--- src/rtl/hmmm_core.sv ---
// rtl/hmmm_core.sv - parametrised multicycle HMMM-style core with req/ready memory port
module hmmm_core #(
    parameter int DATA_W  = 8,
    parameter int ADDR_W  = 8,
    parameter int NREGS   = 8,
    parameter int INSTR_W = 15
) (
    input  logic               clk,
    input  logic               reset,
    output logic               mem_req,
    output logic               mem_we,
    output logic [ADDR_W-1:0]  mem_adr,
    output logic [DATA_W-1:0]  mem_wdata,
    input  logic [INSTR_W-1:0] mem_rdata,
    input  logic               mem_ready,
    output logic [ADDR_W-1:0]  pc,
    output logic               halted
);

    localparam int RW    = $clog2(NREGS);
    localparam int IMM_W = INSTR_W - 4 - RW;

    localparam logic [3:0] OP_HALT   = 4'h0;
    localparam logic [3:0] OP_SETN   = 4'h1;
    localparam logic [3:0] OP_LOADR  = 4'h2;
    localparam logic [3:0] OP_STORER = 4'h3;
    localparam logic [3:0] OP_ADD    = 4'h4;
    localparam logic [3:0] OP_SUB    = 4'h5;
    localparam logic [3:0] OP_JUMPN  = 4'h8;
    localparam logic [3:0] OP_JUMPR  = 4'h9;
    localparam logic [3:0] OP_JEQZN  = 4'hA;
    localparam logic [3:0] OP_JNEZN  = 4'hB;
    localparam logic [3:0] OP_JGTZN  = 4'hC;
    localparam logic [3:0] OP_JLTZN  = 4'hD;

    typedef enum logic [1:0] {
        S_FETCH,
        S_EXEC,
        S_MEM,
        S_HALT
    } state_t;

    state_t              state;
    logic [ADDR_W-1:0]   pc_q;
    logic [INSTR_W-1:0]  ir;
    logic [DATA_W-1:0]   regs [NREGS];

    logic [3:0]          funct;
    logic [RW-1:0]       rd;
    logic [RW-1:0]       ra1;
    logic [RW-1:0]       ra2;
    logic [IMM_W-1:0]    imm_raw;
    logic [DATA_W-1:0]   imm_ext;
    logic [ADDR_W-1:0]   target;

    logic [RW-1:0]       porta_sel;
    logic [DATA_W-1:0]   porta;
    logic [DATA_W-1:0]   portb;
    logic [ADDR_W-1:0]   adr_a;
    logic [ADDR_W-1:0]   adr_b;

    logic                is_zero;
    logic                is_neg;
    logic                taken;
    logic                wr_en;
    logic [DATA_W-1:0]   wr_data;
    logic [ADDR_W-1:0]   pc_inc;

    assign funct   = ir[3:0];
    assign rd      = ir[RW+3:4];
    assign ra1     = ir[2*RW+3:RW+4];
    assign ra2     = ir[3*RW+3:2*RW+4];
    assign imm_raw = ir[INSTR_W-1:RW+4];
    assign target  = imm_raw[ADDR_W-1:0];
    assign pc_inc  = pc_q + ADDR_W'(1);

    generate
        if (IMM_W >= DATA_W) begin : g_imm_trunc
            assign imm_ext = imm_raw[DATA_W-1:0];
        end else begin : g_imm_sext
            assign imm_ext = {{(DATA_W-IMM_W){imm_raw[IMM_W-1]}}, imm_raw};
        end

        if (DATA_W >= ADDR_W) begin : g_adr_trunc
            assign adr_a = porta[ADDR_W-1:0];
            assign adr_b = portb[ADDR_W-1:0];
        end else begin : g_adr_zext
            assign adr_a = {{(ADDR_W-DATA_W){1'b0}}, porta};
            assign adr_b = {{(ADDR_W-DATA_W){1'b0}}, portb};
        end
    endgenerate

    // Port A serves ra1 for ALU/jumpr and rd for stores and branch tests; port B is always ra2.
    always_comb begin
        porta_sel = rd;
        if (funct == OP_ADD || funct == OP_SUB || funct == OP_JUMPR) begin
            porta_sel = ra1;
        end
    end

    assign porta = regs[porta_sel];
    assign portb = regs[ra2];

    assign is_zero = (porta == '0);
    assign is_neg  = porta[DATA_W-1];

    always_comb begin
        taken = 1'b0;
        case (funct)
            OP_JEQZN: taken = is_zero;
            OP_JNEZN: taken = ~is_zero;
            OP_JGTZN: taken = ~is_neg & ~is_zero;
            OP_JLTZN: taken = is_neg;
            default:  taken = 1'b0;
        endcase
    end

    always_comb begin
        wr_en   = 1'b0;
        wr_data = '0;
        if (state == S_EXEC) begin
            case (funct)
                OP_SETN: begin
                    wr_en   = 1'b1;
                    wr_data = imm_ext;
                end
                OP_ADD: begin
                    wr_en   = 1'b1;
                    wr_data = porta + portb;
                end
                OP_SUB: begin
                    wr_en   = 1'b1;
                    wr_data = porta - portb;
                end
                default: begin
                    wr_en   = 1'b0;
                    wr_data = '0;
                end
            endcase
        end else if (state == S_MEM && mem_ready && funct == OP_LOADR) begin
            wr_en   = 1'b1;
            wr_data = mem_rdata[DATA_W-1:0];
        end
    end

    // r0 is never written, so it holds its reset value of zero forever.
    always_ff @(posedge clk or posedge reset) begin
        if (reset) begin
            for (int i = 0; i < NREGS; i++) begin
                regs[i] <= '0;
            end
        end else if (wr_en && rd != '0) begin
            regs[rd] <= wr_data;
        end
    end

    always_ff @(posedge clk or posedge reset) begin
        if (reset) begin
            state  <= S_FETCH;
            pc_q   <= '0;
            ir     <= '0;
            halted <= 1'b0;
        end else begin
            case (state)
                S_FETCH: begin
                    if (mem_ready) begin
                        ir    <= mem_rdata;
                        state <= S_EXEC;
                    end
                end
                S_EXEC: begin
                    state <= S_FETCH;
                    case (funct)
                        OP_HALT: begin
                            state  <= S_HALT;
                            halted <= 1'b1;
                        end
                        OP_LOADR, OP_STORER: state <= S_MEM;
                        OP_JUMPN: pc_q <= target;
                        OP_JUMPR: pc_q <= adr_a;
                        OP_JEQZN, OP_JNEZN, OP_JGTZN, OP_JLTZN:
                            pc_q <= taken ? target : pc_inc;
                        default: pc_q <= pc_inc;
                    endcase
                end
                S_MEM: begin
                    if (mem_ready) begin
                        pc_q  <= pc_inc;
                        state <= S_FETCH;
                    end
                end
                S_HALT: begin
                    state  <= S_HALT;
                    halted <= 1'b1;
                end
                default: state <= S_FETCH;
            endcase
        end
    end

    // Request is gated by reset so an in-flight access is dropped the moment reset rises.
    assign mem_req   = ~reset & (state == S_FETCH || state == S_MEM);
    assign mem_we    = ~reset & (state == S_MEM) & (funct == OP_STORER);
    assign mem_adr   = (state == S_MEM) ? adr_b : pc_q;
    assign mem_wdata = porta;
    assign pc        = pc_q;

endmodule

--- config.mk ---
export PLATFORM = asap7
export DESIGN_NAME = hmmm_core
export DESIGN_NICKNAME = d
export VERILOG_FILES = /design/src/rtl/hmmm_core.sv
export SDC_FILE = /design/constraint.sdc
export NUM_CORES = 1
export LEC_CHECK = 0
export ABC_CLOCK_PERIOD_IN_PS = 970
export BUFFER_PORTS_ARGS = -buffer_cell BUFx3_ASAP7_75t_R
export CAP_MARGIN = 25
export CORE_UTILIZATION = 67
export CORNER = BC
export CTS_CLUSTER_SIZE = 40
export DETAILED_ROUTE_END_ITERATION = 12
export PLACE_DENSITY = 0.89
export REMOVE_ABC_BUFFERS = 1
export SETUP_SLACK_MARGIN = 30.0
export SLEW_MARGIN = 40
export SYNTH_ARGS = -nofsm -noshare
export SYNTH_HDL_FRONTEND = slang
export SYNTH_SLANG_ARGS = --single-unit
export TNS_END_PERCENT = 50
--- constraint.sdc ---
# times in ps, capacitances in fF
create_clock -name clk -period 970 [get_ports clk]
set_input_delay 48.5 -clock clk [delete_from_list [all_inputs] [get_ports clk]]
set_output_delay 48.5 -clock clk [all_outputs]
set_load 5 [all_outputs]
==> metrics <==
Fillers roughly 700; first-pass GRT wire length between 3 and 4 mm; area of the multi-input gates roughly 59 um2; Die X 14.0 um; DIE HEIGHT approximately 14 um; critical path launch point type register; # hold bufs at CTS 0; GP Congestion 0.677; Post-CTS Resized 0; Register Area just over 30 um2; Routed Antenna Nets 0; largest net degree at the start of global routing 51; Crit path required time between 1000 and 1500 ps; clk sinks between 80 and 90; router iterations before antenna repair 4; syn avg cell area about 0.13 um2; Seq/Total Area, Yosys between 30% and 40%; I/O pin count 45; CTS Buffer Depth 2; final setup TNS 0 ps; WL/cell roughly 2.5 um; worst hold stages 2; r2r setup slk 441 ps; vias in the first global route just under 7000; Maximum Capacitance Violations 0; M3 WL 1.19 mm; Slew Limit Fails 0; CP max FO 30; Core Area around 140 um2; Yosys cell types 49; Routed M2 length around 730 um; Synth Warn # 1; clock slew at reported path FFs 19 ps; min cycle time layout between 500 and 600 ps; Final Skew about 3.7 ps; FMAX around 1900 MHz; die area about 200 um2; Synth async-reset ratio 100%; cells on worst reg2reg path 12; #FFs+latches synth 82; Final nets around 850; Antenna Cells 0; Slew Limit Headroom about two fifths; Most used DFF post-synth DFFASRHQNx1; cts bufs inserted 9; final hold vios 0; Hold Slack roughly 10 ps; total gr overflow 0; Root Driver BUFx4; Detail Placement HPWL 1.72 mm; Initial Utilization 68.1%; CTS tree done; final clock period utilization by the worst path a little over half; Worst setup EP type register; Clk Latency, worst-skew pair 49 ps; status completed; critical path class reg -> reg; final setup vio count 0; post-synthesis cell count 739; M4 wire len about 340 um; All-Layer GR Usage about 14%; port bufs 44; post-CTS setup buffers 0; Worst Max-Slew Pin Slew 187 ps; share of cells above drive strength 1 around 36%; Area growth, synth to finish 8.04%; via density per instance between 8 and 9; RSZ-0062 raised after global routing false; Crit path largest cell delay roughly 110 ps; top sig layer M6; drt initial violations 286; CTS H-tree depth 3; drt drc 0; CP Data Arrival Time around 560 ps; Crit-path slowest cell DFFASRHQNx1; Post-Syn Area between 90 and 100 um2; final wirelength between 2 and 2.5 mm; worst min path class in -> reg; crit-path cells INVx1, AO21x1, AO222x2, NOR2x1, XOR2x2, INVx1, FAx1, XNOR2x2, XNOR2x2, AO32x1, AO32x1, OA21x2; row count 44; vias roughly 8000
==> worst paths after layout <==
kind | startpoint | end
min in group asynchronous | reset | halted
max in group asynchronous | reset | regs[52]
min reg2reg | halted | halted
max | ir[10] | regs[18]
min | mem_rdata[12] | ir[12]
max reg2reg | ir[10] | regs[18]
==> cells by family (layout without fill, tap and decap cells) <==
family          count (synthesis)  count (layout)  synth area share (%)
simple gates                  270             270                  25.2
compound gates                259             259                  31.6
fa+ha+maj                       7               7                  1.02
flops                          82              82                  32.1
xor+xnor                       20              20                  3.31
other cells                     1              82                0.0451
buf+inv                       100             113                  6.80
==> state kept, by name (all words and copies together) (netlist names) <==
signal	count
state	2
pc	8
regs	56
halted	1
ir	15
==> cell type report <==
| type | instances | share of cell area (%) |
|---|---|---|
| sequential | 82 | 29.7 |
| clock buffer | 15 | 1.59 |
| multi-input combinational | 556 | 56.6 |
| clock inverter | 1 | 0.0835 |
| inverter | 50 | 2.20 |
| timing repair buffer | 47 | 4.04 |
| tap | 88 | 2.45 |
| tie | 82 | 3.42 |
==> critical path, delay by kind of cell, from the launching register on <==
family,cells,cell delay [ps]
flops,1,112
xor+xnor,3,79
fa+ha+maj,1,29
simple gates,1,12
buf+inv,2,112
compound gates,5,156
==> stage by stage <==
stage | cell area [um2] | worst slack (ps) | util [%] | std cells
after CTS | 105 | 451 | 73.6 | 921
after global placement | 103 | 464 | 72.1 | 903
final | 105 | 441 | 73.6 | 921
after detailed placement | 103 | 454 | 72.3 | 905
after global routing | 105 | 431 | 73.6 | 921
after floorplan | 96.2 | 508 | - | 770
==> synth_stat cells, types with 15 or more instances <==
library cell  instances  share of area [%]
AO221x1              16                2.4
AND4x1               15                1.6
AND3x1               35                3.2
OR3x1                31                2.8
DFFASRHQNx1          82                 32
AO21x1               55                5.0
INVx1                44                2.0
OA21x2               91                9.6
XNOR2x2              17                2.8
NOR2x1               24                2.2
BUFx2                37                2.8
NAND2x1              94                8.5
OA211x2              20                2.4
AND2x2               38                3.4
==> metal layers <==
metal  GRT usage [%]  vias to the layer above
M7                 0                        -
M6                 0                        0
M5              4.10                        2
M4              3.23                       76
M3              30.0                      834
M2              32.6                     4340
M1                 -                     2758
==> cells in the final DEF, fill, tap and decap left out, types with 4 or more instances in the layout <==
master       instances
OR4x1                7
NAND2x1             94
AO222x2              6
MAJx2                6
INVx2                6
OR3x1               31
XNOR2x2             17
AND3x1              35
INVx1               43
OR2x2               13
AO21x1              55
AO211x2              6
OA21x2              91
AO221x1             16
OA211x2             20
OAI21x1             14
AO22x2               8
TIEHIx1             82
AO22x1               4
AO32x1              13
DFFASRHQNx1         82
AND5x1               5
BUFx3               45
NOR2x1              24
BUFx4                9
AND4x1              15
AND2x2              38
OA31x2               9
Power is left out: the tool's default activity adds up to more than one toggle a clock period on the data nets, which glitch-free logic cannot reach.
